### src/rtl/id_ex_pipe_reg.sv
// ID/EX pipeline register with load-use bubble insertion, cache-miss stall and deferred branch flush.
// Define ID_EX_PERF_CNT_EN to add the bubble_cnt / stall_cnt performance counter outputs.
module id_ex_pipe_reg #(
    parameter int data_size = 32,
    parameter int pc_size   = 18,
    parameter int ctrl_size = 8
) (
    input  logic                 clk,
    input  logic                 rst,
    input  logic                 stall,
    input  logic                 flush,
    input  logic                 ID_valid,
    input  logic [pc_size-1:0]   ID_pc,
    input  logic [ctrl_size-1:0] ID_ctrl,
    input  logic [data_size-1:0] ID_Rs_data,
    input  logic [data_size-1:0] ID_Rt_data,
    input  logic [data_size-1:0] ID_imm,
    input  logic [4:0]           ID_Rs,
    input  logic [4:0]           ID_Rt,
    input  logic [4:0]           ID_Rd,
    output logic                 EX_valid,
    output logic [pc_size-1:0]   EX_pc,
    output logic [ctrl_size-1:0] EX_ctrl,
    output logic [data_size-1:0] EX_Rs_data,
    output logic [data_size-1:0] EX_Rt_data,
    output logic [data_size-1:0] EX_imm,
    output logic [4:0]           EX_Rs,
    output logic [4:0]           EX_Rt,
    output logic [4:0]           EX_Rd,
    output logic                 load_use,
    output logic                 ID_hold
`ifdef ID_EX_PERF_CNT_EN
    ,
    output logic [31:0]          bubble_cnt,
    output logic [31:0]          stall_cnt
`endif
);

    typedef struct packed {
        logic                 valid;
        logic [pc_size-1:0]   pc;
        logic [ctrl_size-1:0] ctrl;
        logic [data_size-1:0] rs_data;
        logic [data_size-1:0] rt_data;
        logic [data_size-1:0] imm;
        logic [4:0]           rs;
        logic [4:0]           rt;
        logic [4:0]           rd;
    } ex_t;

    ex_t  ex_d, ex_q, id_cap;
    logic pending_flush_d, pending_flush_q;
    logic lu_bubble;

    // A bubble is all-zero, so Rd=0 can never match in the forwarding unit.
    assign load_use = ex_q.valid & ex_q.ctrl[1] & (ex_q.rd != 5'd0) &
                      ((ex_q.rd == ID_Rs) | (ex_q.rd == ID_Rt)) & ID_valid;
    assign ID_hold  = load_use & ~stall;

    always_comb begin
        id_cap         = '0;
        id_cap.valid   = ID_valid;
        id_cap.pc      = ID_pc;
        id_cap.ctrl    = ID_valid ? ID_ctrl : '0;
        id_cap.rs_data = ID_Rs_data;
        id_cap.rt_data = ID_Rt_data;
        id_cap.imm     = ID_imm;
        id_cap.rs      = ID_Rs;
        id_cap.rt      = ID_Rt;
        id_cap.rd      = ID_Rd;
    end

    always_comb begin
        ex_d            = ex_q;
        pending_flush_d = pending_flush_q;
        lu_bubble       = 1'b0;
        if (stall) begin
            // A flush arriving while frozen is remembered until the stall lifts.
            if (flush) pending_flush_d = 1'b1;
        end else if (flush || pending_flush_q) begin
            ex_d            = '0;
            pending_flush_d = 1'b0;
        end else if (load_use) begin
            ex_d      = '0;
            lu_bubble = 1'b1;
        end else begin
            ex_d = id_cap;
        end
    end

    always_ff @(posedge clk or negedge rst) begin
        if (!rst) begin
            ex_q            <= '0;
            pending_flush_q <= 1'b0;
        end else begin
            ex_q            <= ex_d;
            pending_flush_q <= pending_flush_d;
        end
    end

    assign EX_valid   = ex_q.valid;
    assign EX_pc      = ex_q.pc;
    assign EX_ctrl    = ex_q.ctrl;
    assign EX_Rs_data = ex_q.rs_data;
    assign EX_Rt_data = ex_q.rt_data;
    assign EX_imm     = ex_q.imm;
    assign EX_Rs      = ex_q.rs;
    assign EX_Rt      = ex_q.rt;
    assign EX_Rd      = ex_q.rd;

`ifdef ID_EX_PERF_CNT_EN
    logic [31:0] bubble_cnt_d, bubble_cnt_q;
    logic [31:0] stall_cnt_d, stall_cnt_q;

    always_comb begin
        bubble_cnt_d = bubble_cnt_q + (lu_bubble ? 32'd1 : 32'd0);
        stall_cnt_d  = stall_cnt_q + (stall ? 32'd1 : 32'd0);
    end

    always_ff @(posedge clk or negedge rst) begin
        if (!rst) begin
            bubble_cnt_q <= '0;
            stall_cnt_q  <= '0;
        end else begin
            bubble_cnt_q <= bubble_cnt_d;
            stall_cnt_q  <= stall_cnt_d;
        end
    end

    assign bubble_cnt = bubble_cnt_q;
    assign stall_cnt  = stall_cnt_q;
`endif

endmodule

### config.mk
export PLATFORM = ihp-sg13g2
export DESIGN_NAME = id_ex_pipe_reg
export DESIGN_NICKNAME = d
export VERILOG_FILES = /design/src/rtl/id_ex_pipe_reg.sv
export SDC_FILE = /design/constraint.sdc
export NUM_CORES = 1
export LEC_CHECK = 0
export ABC_AREA = 1
export BUFFER_PORTS_ARGS = -buffer_cell sg13g2_buf_1
export CAP_MARGIN = 30
export CORE_MARGIN = 22
export CORE_UTILIZATION = 53
export DETAILED_ROUTE_END_ITERATION = 12
export PLACE_DENSITY = 0.95
export SYNTH_ARGS = -nofsm -noshare
export SYNTH_HDL_FRONTEND = slang
export SYNTH_SLANG_ARGS = --single-unit
### constraint.sdc
create_clock -name clk -period 1.6 [get_ports clk]
set_input_delay 0.4 -clock clk [delete_from_list [all_inputs] [get_ports clk]]
set_output_delay 0.4 -clock clk [all_outputs]
set_load 0.05 [all_outputs]
### ihp-sg13g2_excerpts/config.mk
# From ihp-sg13g2/config.mk (excerpt)
# The design's config.mk overrides what is set with ?=.
export DONT_USE_CELLS += \
sg13g2_lgcp_1 \
sg13g2_sighold \
sg13g2_slgcp_1 \
sg13g2_dfrbp_2
export CORE_MARGIN ?= 17.5
export PLACE_DENSITY ?= 0.65
export MIN_ROUTING_LAYER    ?= Metal2
export MAX_ROUTING_LAYER    ?= Metal5
### ihp-sg13g2_excerpts/tech.lef
# From ihp-sg13g2/lef/sg13g2_tech.lef (excerpt)
LAYER Metal1
  TYPE ROUTING ;
  DIRECTION HORIZONTAL ;
  PITCH 0.42 ;
  WIDTH 0.16 ;
END Metal1
LAYER Metal2
  TYPE ROUTING ;
  DIRECTION VERTICAL ;
  PITCH 0.48 ;
  WIDTH 0.20 ;
END Metal2
LAYER Metal3
  TYPE ROUTING ;
  DIRECTION HORIZONTAL ;
  PITCH 0.42 ;
  WIDTH 0.20 ;
END Metal3
LAYER Metal4
  TYPE ROUTING ;
  DIRECTION VERTICAL ;
  PITCH 0.48 ;
  WIDTH 0.20 ;
END Metal4
LAYER Metal5
  TYPE ROUTING ;
  DIRECTION HORIZONTAL ;
  PITCH 0.42 ;
  WIDTH 0.20 ;
END Metal5
# From ihp-sg13g2/lef/sg13g2_stdcell.lef (excerpt)
SITE CoreSite
  CLASS CORE ;
  SIZE 0.48 BY 3.78 ;
END CoreSite
### ihp-sg13g2_excerpts/setRC.tcl
# From ihp-sg13g2/setRC.tcl (excerpt)
# kohm/um and pF/um, for estimates until the routed wires are extracted.
set_layer_rc -layer Metal2 -resistance 2.53519E-03 -capacitance 1.69121E-04
set_layer_rc -layer Metal3 -resistance 1.54329E-03 -capacitance 1.82832E-04
set_layer_rc -layer Metal4 -resistance 6.31424E-04 -capacitance 1.66454E-04
set_layer_rc -layer Metal5 -resistance 6.84051E-04 -capacitance 8.57431E-05
set_wire_rc -signal -resistance 2.07259E-03 -capacitance 1.73072E-04
set_wire_rc -clock -resistance 2.48603E-03 -capacitance 1.44812E-04
### ihp-sg13g2_excerpts/cells.lib
/* Parts of the Liberty data used for synthesis and timing (excerpt, values as in the source).
   Cells: for some kinds of gate, the type with the most total area after synthesis of run 1. Some
   cells of the worst setup path after layout of run 1 are included. Some of that path's arcs have
   their delay table, with only the index points near the path's slews and loads. The other tables
   are samples, cut to their first index points. Everything else is left out. */
/* ihp-sg13g2/lib/sg13g2_stdcell_typ_1p20V_25C.lib */
library (sg13g2_stdcell_typ_1p20V_25C) {
  delay_model : table_lookup;
  capacitive_load_unit (1,pf);
  leakage_power_unit : "1pW";
  time_unit : "1ns";
  voltage_unit : "1V";
  input_threshold_pct_fall : 50;
  input_threshold_pct_rise : 50;
  nom_temperature : 25;
  nom_voltage : 1.2;
  output_threshold_pct_fall : 50;
  output_threshold_pct_rise : 50;
  slew_lower_threshold_pct_fall : 20;
  slew_lower_threshold_pct_rise : 20;
  slew_upper_threshold_pct_fall : 80;
  slew_upper_threshold_pct_rise : 80;
  operating_conditions (sg13g2_stdcell_typ_1p20V_25C) {
    process : 1;
    temperature : 25;
    voltage : 1.2;
  }
  lu_table_template (TIMING_DELAY_7x7ds1) {
    variable_1 : input_net_transition;
    variable_2 : total_output_net_capacitance;
  }
  power_lut_template (passive_POWER_7x1ds1) {
    variable_1 : input_transition_time;
  }
  cell (sg13g2_buf_16) {
    area : 45.36;
    cell_leakage_power : 1385.39;
    pin (X) {
      direction : "output";
      function : "A";
      max_capacitance : 4.8;
    }
    pin (A) {
      direction : "input";
      capacitance : 0.0170499;
    }
  }
  cell (sg13g2_buf_8) {
    area : 23.5872;
    pin (X) {
      direction : "output";
      function : "A";
      max_capacitance : 2.4;
      timing () {
        related_pin : "A";
        timing_sense : positive_unate;
        timing_type : combinational;
        cell_rise (TIMING_DELAY_7x7ds1) {
          index_1 ("0.0186, 0.0966");
          index_2 ("0.001, 0.1872");
          values ( \
            "0.0558704, 0.128711", \
            "0.0936785, 0.167695" \
          );
        }
      }
    }
    pin (A) {
      direction : "input";
      capacitance : 0.00856578;
    }
  }
  cell (sg13g2_dfrbpq_1) {
    area : 48.9888;
    cell_leakage_power : 510.516;
    pin (Q) {
      direction : "output";
      function : "IQ";
      max_capacitance : 0.3;
    }
    pin (CLK) {
      direction : "input";
      capacitance : 0.00276968;
      internal_power () {
        rise_power (passive_POWER_7x1ds1) {
          index_1 ("0.0186, 0.0966, 0.174");
          values ( \
            "0.0110468, 0.0106605, 0.0106869" \
          );
        }
      }
    }
    pin (D) {
      direction : "input";
      capacitance : 0.00141962;
    }
    pin (RESET_B) {
      direction : "input";
      capacitance : 0.00508666;
    }
    ff (IQ,IQN) {
      clear : "RESET_B'";
      clocked_on : "CLK";
      next_state : "D";
    }
  }
  cell (sg13g2_dfrbpq_2) {
    area : 50.8032;
    pin (Q) {
      direction : "output";
      function : "IQ";
      max_capacitance : 0.6;
      timing () {
        related_pin : "CLK";
        timing_sense : non_unate;
        timing_type : rising_edge;
        cell_rise (TIMING_DELAY_7x7ds1) {
          index_1 ("0.0186, 0.0966");
          index_2 ("0.001, 0.0468");
          values ( \
            "0.167479, 0.239245", \
            "0.205028, 0.276785" \
          );
        }
      }
    }
    pin (CLK) {
      direction : "input";
      capacitance : 0.00277906;
    }
    pin (D) {
      direction : "input";
      capacitance : 0.00142328;
    }
    pin (RESET_B) {
      direction : "input";
      capacitance : 0.00513072;
    }
    ff (IQ,IQN) {
      clear : "RESET_B'";
      clocked_on : "CLK";
      next_state : "D";
    }
  }
  cell (sg13g2_nand2_1) {
    area : 7.2576;
    cell_leakage_power : 81.2456;
    pin (Y) {
      direction : "output";
      function : "!(A*B)";
      max_capacitance : 0.3;
    }
    pin (A) {
      direction : "input";
      capacitance : 0.00288593;
    }
    pin (B) {
      direction : "input";
      capacitance : 0.00297812;
    }
  }
  cell (sg13g2_nand2_2) {
    area : 10.8864;
    pin (Y) {
      direction : "output";
      function : "!(A*B)";
      max_capacitance : 0.6;
      timing () {
        related_pin : "B";
        timing_sense : negative_unate;
        timing_type : combinational;
        cell_fall (TIMING_DELAY_7x7ds1) {
          index_1 ("0.0186, 0.0966");
          index_2 ("0.001, 0.0468, 0.078");
          values ( \
            "0.0335398, 0.133185, 0.199677", \
            "0.0573555, 0.170153, 0.237361" \
          );
        }
      }
    }
    pin (A) {
      direction : "input";
      capacitance : 0.00559162;
    }
    pin (B) {
      direction : "input";
      capacitance : 0.00571313;
    }
  }
  cell (sg13g2_nor2_2) {
    area : 10.8864;
    pin (Y) {
      direction : "output";
      function : "!(A+B)";
      max_capacitance : 0.3;
      timing () {
        related_pin : "A";
        timing_sense : negative_unate;
        timing_type : combinational;
        cell_rise (TIMING_DELAY_7x7ds1) {
          index_1 ("0.0186, 0.0966, 0.174, 0.3294");
          index_2 ("0.001, 0.0234");
          values ( \
            "0.0393946, 0.106203", \
            "0.0627281, 0.136898", \
            "0.0745904, 0.16073", \
            "0.0886413, 0.198483" \
          );
        }
      }
    }
    pin (A) {
      direction : "input";
      capacitance : 0.00580332;
    }
    pin (B) {
      direction : "input";
      capacitance : 0.00560432;
    }
  }
  cell (sg13g2_xnor2_1) {
    area : 14.5152;
    pin (Y) {
      direction : "output";
      function : "!(A^B)";
      max_capacitance : 0.3;
      timing () {
        related_pin : "B";
        timing_sense : non_unate;
        timing_type : combinational;
        cell_rise (TIMING_DELAY_7x7ds1) {
          index_1 ("0.0186, 0.0966");
          index_2 ("0.001, 0.0234");
          values ( \
            "0.04714, 0.18021", \
            "0.0754391, 0.216223" \
          );
        }
      }
    }
    pin (A) {
      direction : "input";
      capacitance : 0.00562179;
    }
    pin (B) {
      direction : "input";
      capacitance : 0.00508831;
    }
  }
}
## Cells and area after synthesis of run 1, for the excerpt's cell types

Instances and area:

| cell type | count | area (µm²) |
|---|---|---|
| dfrbpq_1 | 139 | 6809.4 |
| nand2_1 | 279 | 2024.9 |
| buf_16 | 11 | 499.0 |
| xnor2_1 | 7 | 101.6 |
| nand2_2 | 4 | 43.5 |
| nor2_2 | 2 | 21.8 |
| types not in the excerpt (12) | 190 | 1718.2 |
| all cells | 632 | 11218.4 |

## Slew, load and delay along the final worst setup path of run 1

Extracted parasitics: loads include the wires, and delays are computed at the effective capacitance, not at the whole load.

- Kind: register to output
- Launch clock arrival: 0.3690 ns

Arc by arc:

| cell type | timing arc | transitions | wire delay to the input (ns) | input slew (ns) | output load (pF) | arc delay (ns) | output arrival (ns) |
|---|---|---|---|---|---|---|---|
| dfrbpq_2 | CLK to Q | rise to rise | 0.0000 | 0.0266 | 0.0374 | 0.2278 | 0.5968 |
| xnor2_1 | B to Y | rise to rise | 0.0008 | 0.0861 | 0.0086 | 0.1193 | 0.7169 |
| nand2_2 | A to Y | rise to fall | 0.0001 | 0.1051 | 0.0124 | 0.0807 | 0.7977 |
| nor2_2 | A to Y | fall to rise | 0.0002 | 0.0605 | 0.0073 | 0.0717 | 0.8696 |
| nand2_2 | A to Y | rise to fall | 0.0001 | 0.0534 | 0.0086 | 0.0552 | 0.9249 |
| nand2_2 | A to Y | fall to rise | 0.0001 | 0.0435 | 0.0096 | 0.0402 | 0.9652 |
| nand2_2 | B to Y | rise to fall | 0.0002 | 0.0355 | 0.0308 | 0.1050 | 1.0703 |
| nor2_2 | A to Y | fall to rise | 0.0008 | 0.1042 | 0.0096 | 0.0927 | 1.1638 |
| buf_8 | A to X | rise to rise | 0.0000 | 0.0624 | 0.0561 | 0.0984 | 1.2623 |

- Data arrival time: 1.2632 ns
- Data required time: 1.2000 ns
- Setup slack: -0.0632 ns

==> results.py, run 1 <==
metrics = {
    "power": {
        "max-vdd-ir-drop_v": 0.02328,
        "p_sw_share_pct": 20.00,
        "pwr-share-clk_pct": 41.1,
        "leakagePower_nw": 473.0,
        "power_density_mw_per_mm2": 675.0,
        "p_seq_share_pct": 49.4,
        "internal-power_mw": 8.250,
        "netSwitchingPower_mw": 2.063,
        "p_comb_share_pct": 9.6,
    },
    "synthesis": {
        "synthTopCellsByArea": "dfrbpq_1, nand2_1, nand3_1, buf_16, buf_2",
        "synth.avg_cell_area_um2": 17.75,
        "yosys_register_bits": 139,
        "yosysTopAreaCell": "dfrbpq_1",
        "post-synth-top-count-cell": "nand2_1",
        "yosysSeqAreaShare_pct": 60.70,
        "synth_top_area_share_pct": 60.70,
        "ys_warn_count": 1,
        "yosys_most_used_dff": "dfrbpq_1",
        "synthesis.area_mm2": 0.01122,
        "yosys-top-cells-count": "nand2_1, dfrbpq_1, nand3_1, buf_1, buf_2",
        "ys_types": 18,
        "syn_nets": 774,
        "syn_inst": 632,
    },
    "die": {
        "start_util_pct": 53.88,
        "fp.dieW_um": 189.5,
        "die_h_um": 189.5,
        "die-area_mm2": 0.03591,
        "io-pin-count": 282,
        "core-area_mm2": 0.02082,
        "tapCellCount": 0,
        "rows": 38,
    },
    "clocking": {
        "max-clock-path-buffers": 3,
        "clock-root-buffer": "buf_8",
        "cts_tree": "done",
        "clk_latency_ns": 0.37,
        "clock-sinks": 139,
        "clk_pin_slew_ns": 0.03,
        "numCtsBuffers": 49,
        "cts.htree.levels": 5,
    },
    "outcome": {
        "status": "complete, but fails checks",
        "violations": "max-fanout violations, negative setup slack",
    },
    "placement": {
        "placement.io_buffers": 281,
        "dp_cells": 980,
        "globalplace.congestion": 0.5901,
        "hpwl_mm": 23.69,
        "placed_cell_area_mm2": 0.01357,
    },
    "timing": {
        "fin_crit_sh_pct": 104.0,
        "drv_fanout": 1,
        "fin_skew_ns": 0.009925,
        "tightest_slew_ns": 0.3509,
        "fmax_ghz": 0.6012,
        "finalHoldViolCount": 0,
        "min_period_ns": 1.663,
        "slew_violations": 0,
        "setup_viol": 2,
        "final.setup.worst_slack_ns": -0.06323,
        "rsz0062_at_grt": "true",
        "slew_headroom_pct": 86.00,
    },
    "critical_path": {
        "start_kind": "flop",
        "reg2reg_slack_ns": 0.11,
        "cp-end-kind": "primary output",
        "crit_fanout": 5,
        "crit_type": "flop to primary output",
        "reg2regPathDepth": 13,
        "r2r-end": "EX_Rs[4]$_DFFE_PN0N_",
        "arrival_ns": 1.26,
        "critical_path_required_ns": 1.20,
        "r2r-start": "EX_Rd[4]$_DFFE_PN0N_",
    },
    "final_layout": {
        "nFillCells": 861,
        "area_growth_syn_to_layout_pct": 36.20,
        "antenna_cells": 0,
        "nNetsFinal": 1183,
        "drive_gt1_share_pct": 10.86,
        "layout.cells.non_filler": 1050,
        "fin_area_mm2": 0.01528,
    },
    "drt": {
        "wl_metal2_mm": 17.21,
        "final_antenna_net_count": 0,
        "dr_total_vias": 5985,
        "wl_mm": 30.52,
        "routed-wl-metal4_mm": 1.723,
        "drtIter0Drc": 434,
        "drt-vias-per-instance": 5.700,
        "drtPass1Iterations": 5,
        "wl_metal3_mm": 11.55,
        "drc": 0,
        "post_drt_wl_per_cell_um": 29.06,
    },
    "global_route": {
        "grt_overflow": 0,
        "antenna_found_initial": 0,
        "grt_max_degree": 17,
        "grt.total_usage_pct": 11.35,
        "grt_pass1_vias": 6116,
        "grt_pass1_wl_mm": 45.30,
    },
    "flow_run": {
        "max-cap-violations": 0,
    },
    "worst_hold_path": {
        "hp-class": "primary input to flop",
        "min_from": "ID_pc[3]",
        "worstHoldEndpoint": "EX_pc[3]$_DFFE_PN0N_",
        "whs_path_depth": 3,
    },
}
stage by stage:
| stage | TNS, ns | worst slack (ns) | utilization, % | power, mW | hold WS [ns] |
|---|---|---|---|---|---|
| 6_report | -0.08068 | -0.06323 | 73.38 | 10.31 | 0.1942 |
| 3_3_place_gp | 0 | 0.06238 | 65.15 | 6.059 | 0.2790 |
| 4_1_cts | -0.07937 | -0.05887 | 72.99 | 10.33 | 0.1697 |
| 3_5_place_dp | -21.66 | -0.2341 | 65.19 | 6.088 | 0.2831 |
| 5_1_grt | -0.3091 | -0.1842 | 73.38 | 10.60 | 0.1500 |
| 2_1_floorplan | 0 | 0.08822 | - | 5.694 | 0.2834 |
timing repair:
action,in CTS,in global routing
hold buffers,0,0
hold endpoints to repair,0,0
setup buffers,6,4
gates resized for setup,7,9
endpoints found under the setup margin,56,72
pin swaps,2,6
final cells by class:
class	instances	area, um^2	area share, %
Clock buffer	49	1504	9.844
Sequential cell	139	6819	44.63
Multi-Input combinational cell	442	3587	23.48
Clock inverter	11	59.88	0.3919
Inverter	4	23.59	0.1544
Timing Repair Buffer	405	3286	21.51
power by group through the flow:
stage                     clock network (mW)  logic (mW)  registers, mW
final                                   4.24       0.987           5.09
after global routing                    4.44        1.06           5.11
after CTS                               4.25       0.984           5.09
after detailed placement                   0       0.969           5.12
after global placement                     0       0.947           5.11
after floorplan                            0       0.196           5.50
layer usage:
metal | global-route usage, % | part of all wire [%]
Metal5 | 0 | 0.14
Metal4 | 0.9988 | 5.6
Metal3 | 14.82 | 38
Metal2 | 31.72 | 56
worst max-delay path by stage:
stage                    startpoint                          to  slack [ns]
3_3_place_gp               ID_Rs[2]                     ID_hold        0.06
6_report       EX_Rd[3]$_DFFE_PN0N_                     ID_hold       -0.06
3_5_place_dp               ID_Rs[4]  EX_Rt_data[26]$_DFFE_PN0N_       -0.23
2_1_floorplan  EX_Rd[4]$_DFFE_PN0N_                     ID_hold        0.09
4_1_cts        EX_Rd[4]$_DFFE_PN0N_                     ID_hold       -0.06
5_1_grt        EX_Rd[3]$_DFFE_PN0N_                     ID_hold       -0.18
registers in the layout (all words and copies together) (netlist names):
signal,cells
EX_Rt_data,32
EX_imm,32
pending_flush_q,1
EX_ctrl,8
EX_valid,1
EX_Rs,5
EX_Rt,5
EX_Rs_data,32
EX_Rd,5
EX_pc,18
layout by cell type (no fill, tap or decap), drive strengths merged:
cell type and n:
dfrbpq 139, nor3 2, xor2 3, nand4 1, buf 454, and2 1, xnor2 7, o21ai 1
nor2 7, nand2 283, inv 15, nand3 137
cell families after synthesis:
logic type,synth area share [%]
and+or+nand+nor,30.44
AOI/OAI and AO/OA,0.08087
xor gates and xnor gates,1.294
buffers and inverters,7.488
DFF,60.70
critical path, stage by stage (launching register included):
cell      delay (ns)
dfrbpq_2        0.23
xnor2_1         0.12
nand2_2         0.08
nor2_2          0.07
nand2_2         0.06
nand2_2         0.04
nand2_2         0.10
nor2_2          0.09
buf_8           0.10
(Power assumes the default switching activity.)
==> run 2, diff against run 1 <==
--- a/config.mk
+++ b/config.mk
@@ -6,11 +6,11 @@
 export NUM_CORES = 1
 export LEC_CHECK = 0
 export ABC_AREA = 1
-export BUFFER_PORTS_ARGS = -buffer_cell sg13g2_buf_1
 export CAP_MARGIN = 30
 export CORE_MARGIN = 22
-export CORE_UTILIZATION = 53
+export CORE_UTILIZATION = 64
 export DETAILED_ROUTE_END_ITERATION = 12
+export DONT_BUFFER_PORTS = 1
 export PLACE_DENSITY = 0.95
 export SYNTH_ARGS = -nofsm -noshare
 export SYNTH_HDL_FRONTEND = slang
==> run 2 against run 1 <==
- the run still ends with max-fanout violations, negative setup slack unresolved
- first-iteration DRC count is 10% lower
- sequential power is 8.1% higher
- global-route usage hardly changed
- critical endpoint unchanged
- highest routed layer unchanged
==> results.py, run 2 (synthesized netlist as in run 1, its figures left out) <==
metrics = {
    "drt": {
        "wl_mm": 26.74,
        "drc": 0,
        "final_antenna_net_count": 0,
        "drt-vias-per-instance": 6.910,
        "drtPass1Iterations": 5,
        "dr_total_vias": 4927,
        "post_drt_wl_per_cell_um": 37.51,
        "drtIter0Drc": 390,
    },
    "clocking": {
        "numCtsBuffers": 49,
        "clock-sinks": 139,
        "cts_tree": "done",
        "clk_latency_ns": 0.43,
        "max-clock-path-buffers": 3,
        "clk_pin_slew_ns": 0.04,
        "cts_hold_buf": 0,
        "clock-root-buffer": "buf_4",
        "cts.htree.levels": 5,
    },
    "die": {
        "tapCellCount": 0,
        "die-area_mm2": 0.03112,
        "start_util_pct": 66.13,
        "rows": 34,
        "io-pin-count": 282,
        "fp.dieW_um": 176.4,
        "die_h_um": 176.4,
        "core-area_mm2": 0.01696,
    },
    "timing": {
        "finalHoldViolCount": 0,
        "fin_tns_setup_ns": -0.08017,
        "fin_crit_sh_pct": 103.0,
        "drv_fanout": 1,
        "slew_headroom_pct": 89.00,
        "fmax_ghz": 0.6070,
        "slew_violations": 0,
        "min_period_ns": 1.647,
        "tightest_slew_ns": 0.2758,
        "fin_skew_ns": 0.009478,
        "rsz0062_at_grt": "true",
        "holdWs_ns": 0.07265,
        "final.setup.worst_slack_ns": -0.04744,
        "setup_viol": 2,
    },
    "power": {
        "power_mw": 8.270,
        "power_density_mw_per_mm2": 694.9,
        "max-vdd-ir-drop_v": 0.01299,
        "leakagePower_nw": 394.6,
    },
    "global_route": {
        "grt.total_usage_pct": 11.31,
        "grt_pass1_vias": 4718,
        "grt_max_degree": 141,
        "grt_pass1_wl_mm": 38.41,
        "grt_overflow": 0,
        "antenna_found_initial": 0,
        "metal3_usage_pct": 15.23,
        "top_usage_layer": "Metal2",
        "use_metal2_pct": 31.28,
        "grt_use_metal4_pct": 0.7591,
    },
    "placement": {
        "placement.io_buffers": 0,
        "dp_cells": 645,
        "globalplace.congestion": 0.5998,
        "placed_cell_area_mm2": 0.01090,
        "hpwl_mm": 20.10,
        "pre_cts_ws_ns": 0.05782,
    },
    "worst_hold_path": {
        "hp-class": "primary input to flop",
        "min_from": "ID_imm[16]",
        "whs_path_depth": 2,
        "worstHoldEndpoint": "EX_imm[16]$_DFFE_PN0N_",
    },
    "final_layout": {
        "nNetsFinal": 846,
        "fin_area_mm2": 0.01190,
        "final_common_cell": "nand2_1",
        "finish.utilization_pct": 70.15,
        "drive_gt1_share_pct": 10.80,
        "antenna_cells": 0,
        "layout.cells.non_filler": 713,
        "area_growth_syn_to_layout_pct": 6.081,
        "final_cell_mix": "nand2_1, nand3_1, dfrbpq_1",
    },
    "critical_path": {
        "crit_fanout": 4,
        "reg2regPathDepth": 12,
        "r2r-start": "EX_Rd[0]$_DFFE_PN0N_",
        "arrival_ns": 1.25,
        "reg2reg_slack_ns": 0.15,
        "r2r-end": "EX_Rt[0]$_DFFE_PN0N_",
        "start_kind": "flop",
        "crit_type": "flop to primary output",
        "cp-end-kind": "primary output",
        "critical_path_required_ns": 1.20,
    },
    "flow_run": {
        "max-cap-violations": 0,
    },
    "outcome": {
        "status": "complete, but fails checks",
        "violations": "max-fanout violations, negative setup slack",
    },
}
[run 2: area by class of cell]
cell class	count	area (um^2)
Sequential cell	139	6817
Timing Repair Buffer	68	569.7
Clock inverter	11	59.88
Fill cell	720	5064
Inverter	4	21.77
Clock buffer	49	856.4
Multi-Input combinational cell	442	3576
[run 2: worst max path at each step]
stage | startpoint | end | slack [ns] | cells after the start
2_1_floorplan | EX_Rd[4]$_DFFE_PN0N_ | ID_hold | 0.09 | 9
5_1_grt | EX_Rd[4]$_DFFE_PN0N_ | ID_hold | -0.16 | 8
4_1_cts | EX_Rd[3]$_DFFE_PN0N_ | ID_hold | -0.06 | 8
6_report | EX_Rd[0]$_DFFE_PN0N_ | ID_hold | -0.05 | 8
3_5_place_dp | ID_Rt[4] | EX_Rt_data[21]$_DFFE_PN0N_ | 0.06 | 10
3_3_place_gp | ID_Rs[4] | EX_imm[24]$_DFFE_PN0N_ | 0.15 | 11
[run 2: layer usage]
metal	up-vias	wire, um
Metal3	231	10430
Metal5	-	14
Metal4	4	1595
Metal1	2297	-
Metal2	2395	14710
[run 2: where the power goes]
group | switching (mW) | internal, mW
logic | 0.151 | 0.109
registers | 0.505 | 4.99
clock network | 1.01 | 1.51
total | 1.66 | 6.61
[run 2: worst max-delay path: stages, from the launching register on]
cell	delay (ns)
dfrbpq_2	0.22
xnor2_1	0.11
nand2_1	0.08
nor2_2	0.07
nand2_2	0.05
nand2_2	0.04
nand2_2	0.07
nor2_2	0.07
buf_8	0.10
[run 2: repair_timing]
action                                  4_1_cts  5_1_grt
setup buffers                                 6        2
resized for setup                             5        2
pin swaps                                     3        3
endpoints found under the setup margin        2        4
==> run 3, diff against run 2 <==
==> constraint.sdc (replaced) <==
create_clock -name clk -period 1.6 [get_ports clk]
set_input_delay 0.4 -clock clk [delete_from_list [all_inputs] [get_ports clk]]
set_output_delay 0.4 -clock clk [all_outputs]
set_load 0.02 [all_outputs]
==> run 3 against run 2 <==
- the run still ends with max-fanout violations, negative setup slack unresolved
- maximum frequency decreased by 1.4%
- clock skew increased by 0.0044 ns
- cell area increased by 0.47%
- clock power about the same
- sequential cell count unchanged
- register-to-register slack got worse by 0.17 ns
- combinational power decreased by 6%
- non-clock buffer count unchanged
- critical endpoint unchanged
- highest routed layer unchanged
==> results.py, run 3 (synthesized netlist as in run 1, its figures left out) <==
metrics = {
    "outcome": {
        "status": "complete, but fails checks",
        "violations": "max-fanout violations, negative setup slack",
    },
    "die": {
        "tapCellCount": 0,
        "fp.dieW_um": 176.4,
        "core-area_mm2": 0.01696,
        "rows": 34,
        "io-pin-count": 282,
        "die-area_mm2": 0.03112,
        "die_h_um": 176.4,
        "start_util_pct": 66.13,
    },
    "critical_path": {
        "path_common_cell": "nand2_2",
        "crit_type": "flop to primary output",
        "r2r-start": "EX_Rd[3]$_DFFE_PN0N_",
        "cp_top_family": "simple AND/OR/NAND/NOR gates",
        "path_cells": "xnor2_1 -> nand2_1 -> nor2_2 -> nand2_2 -> nand2_2 -> nand2_2 -> nor2_2 -> buf_2",
        "cp.buffers_inverters": 1,
        "slowest_stage": "dfrbpq_2",
        "arrival_ns": 1.27,
        "critPathMaxStageDelay_ns": 0.22,
        "cp-end-kind": "primary output",
        "start_kind": "flop",
        "cp-startpoint": "EX_Rd[3]$_DFFE_PN0N_",
        "critical_path_required_ns": 1.20,
        "crit_fanout": 5,
    },
    "drt": {
        "drc": 0,
        "drt-vias-per-instance": 6.826,
        "wl_mm": 26.49,
        "dr_total_vias": 4867,
        "top_layer": "Metal5",
        "post_drt_wl_per_cell_um": 37.15,
        "drtIter0Drc": 338,
        "wl_metal3_mm": 10.61,
        "final_antenna_net_count": 0,
        "drtPass1Iterations": 4,
        "wl_metal2_mm": 14.56,
        "routed-wl-metal4_mm": 1.318,
    },
    "global_route": {
        "grt_max_degree": 141,
        "grt_overflow": 0,
        "grt.total_usage_pct": 11.08,
        "antenna_found_initial": 0,
        "grt_pass1_wl_mm": 37.99,
        "grt_pass1_vias": 4692,
    },
    "power": {
        "leakagePower_nw": 390.4,
        "power_density_mw_per_mm2": 668.6,
        "max-vdd-ir-drop_v": 0.01183,
        "power_mw": 7.994,
    },
    "placement": {
        "hpwl_mm": 19.80,
        "placement.io_buffers": 0,
        "pre_cts_ws_ns": 0.07806,
        "globalplace.congestion": 0.6085,
    },
    "clocking": {
        "cts_hold_buf": 0,
        "clk_latency_ns": 0.43,
        "clock-sinks": 139,
        "clock-root-buffer": "buf_4",
        "clk_pin_slew_ns": 0.04,
        "cts.htree.levels": 5,
        "numCtsBuffers": 49,
        "max-clock-path-buffers": 3,
        "cts_tree": "done",
    },
    "final_layout": {
        "final_common_cell": "nand2_1",
        "antenna_cells": 0,
        "nFillCells": 723,
        "area_growth_syn_to_layout_pct": 6.583,
        "final_cell_mix": "nand2_1, nand3_1, dfrbpq_1",
        "nNetsFinal": 846,
        "drive_gt1_share_pct": 11.22,
    },
    "timing": {
        "rsz0062_at_grt": "true",
        "finalHoldViolCount": 0,
        "drv_fanout": 1,
        "holdWs_ns": 0.07457,
        "final.setup.worst_slack_ns": -0.07077,
        "setup_viol": 6,
        "slew_violations": 0,
        "fmax_ghz": 0.5985,
        "tightest_slew_ns": 0.2123,
        "fin_skew_ns": 0.01383,
        "slew_headroom_pct": 91.53,
        "fin_crit_sh_pct": 104.4,
        "min_period_ns": 1.671,
    },
    "worst_hold_path": {
        "min_from": "ID_pc[16]",
        "hp-class": "primary input to flop",
    },
    "flow_run": {
        "max-cap-violations": 0,
    },
}
==> run 3: cell types whose count changed in the layout (fill, tap and decap cells not counted) <==
| cell | previous run | this run |
|---|---|---|
| buf_2 | 11 | 5 |
| buf_4 | 34 | 39 |
| buf_8 | 19 | 20 |
| dfrbpq_1 | 135 | 134 |
| dfrbpq_2 | 4 | 5 |
| inv_1 | 15 | 14 |
| inv_4 | 0 | 1 |
| nor3_1 | 1 | 0 |
| nor3_2 | 1 | 2 |
==> run 3: per-layer routing <==
layer	vias up	global-route usage, %
Metal1	2296	-
Metal2	2352	30.60
Metal3	217	15.25
Metal4	2	0.3942
Metal5	-	0
==> run 3: power by group <==
part           total [mW]  switching [mW]  internal (mW)
Clock                2.49           0.985           1.50
Sequential           5.26           0.266           4.99
Combinational       0.246           0.135          0.111
==> run 3: final timing paths <==
kind | slack (ns) | cells after the start | end
hold reg to reg | 0.31 | 2 | pending_flush_q$_DFFE_PN0P_
hold / removal | 0.07 | 2 | EX_pc[16]$_DFFE_PN0N_
setup reg to reg | -0.02 | 16 | EX_Rs_data[4]$_DFFE_PN0N_
max in group asynchronous | 1.43 | 0 | EX_Rs[2]$_DFFE_PN0N_
setup / recovery | -0.07 | 8 | ID_hold
min in group asynchronous | 0.08 | 0 | EX_Rt_data[24]$_DFFE_PN0N_
==> run 3: cell type report <==
| class | count | area (um^2) | area share (%) |
|---|---|---|---|
| flip-flops and latches | 139 | 6819 | 57.03 |
| multi-input cells | 442 | 3583 | 29.97 |
| clock buffers | 49 | 856.4 | 7.162 |
| repair buffers | 68 | 611.5 | 5.114 |
| clock inverters | 11 | 59.88 | 0.5008 |
| inverters | 4 | 27.22 | 0.2276 |
==> run 3: timing repair <==
action / 4_1_cts / 5_1_grt
endpoints found under the setup margin: 2 / 10
setup buffers: 6 / 3
pin swaps: 0 / 2
gates resized for setup: 6 / 12
==> run 3: through the flow <==
stage               TNS (ns)  area, um^2  cells  util [%]
floorplan                  0       11220    632         -
global placement           0       10890    641     64.17
detailed placement         0       10890    642     64.21
CTS                 -0.08906       11870    708     69.95
global route          -1.134       11960    713     70.48
finish               -0.1766       11960    713     70.48
==> run 3: worst reg2reg max path, stage delays in order, from the launching register on <==
cell	delay, ns
dfrbpq_2	0.22
xnor2_1	0.11
nand2_1	0.09
nor2_2	0.07
nand2_2	0.05
nand2_2	0.04
nand2_2	0.07
buf_1	0.11
buf_2	0.09
buf_8	0.07
buf_8	0.08
buf_4	0.09
buf_2	0.08
buf_4	0.09
buf_4	0.09
nand3_1	0.04
nand2_1	0.06
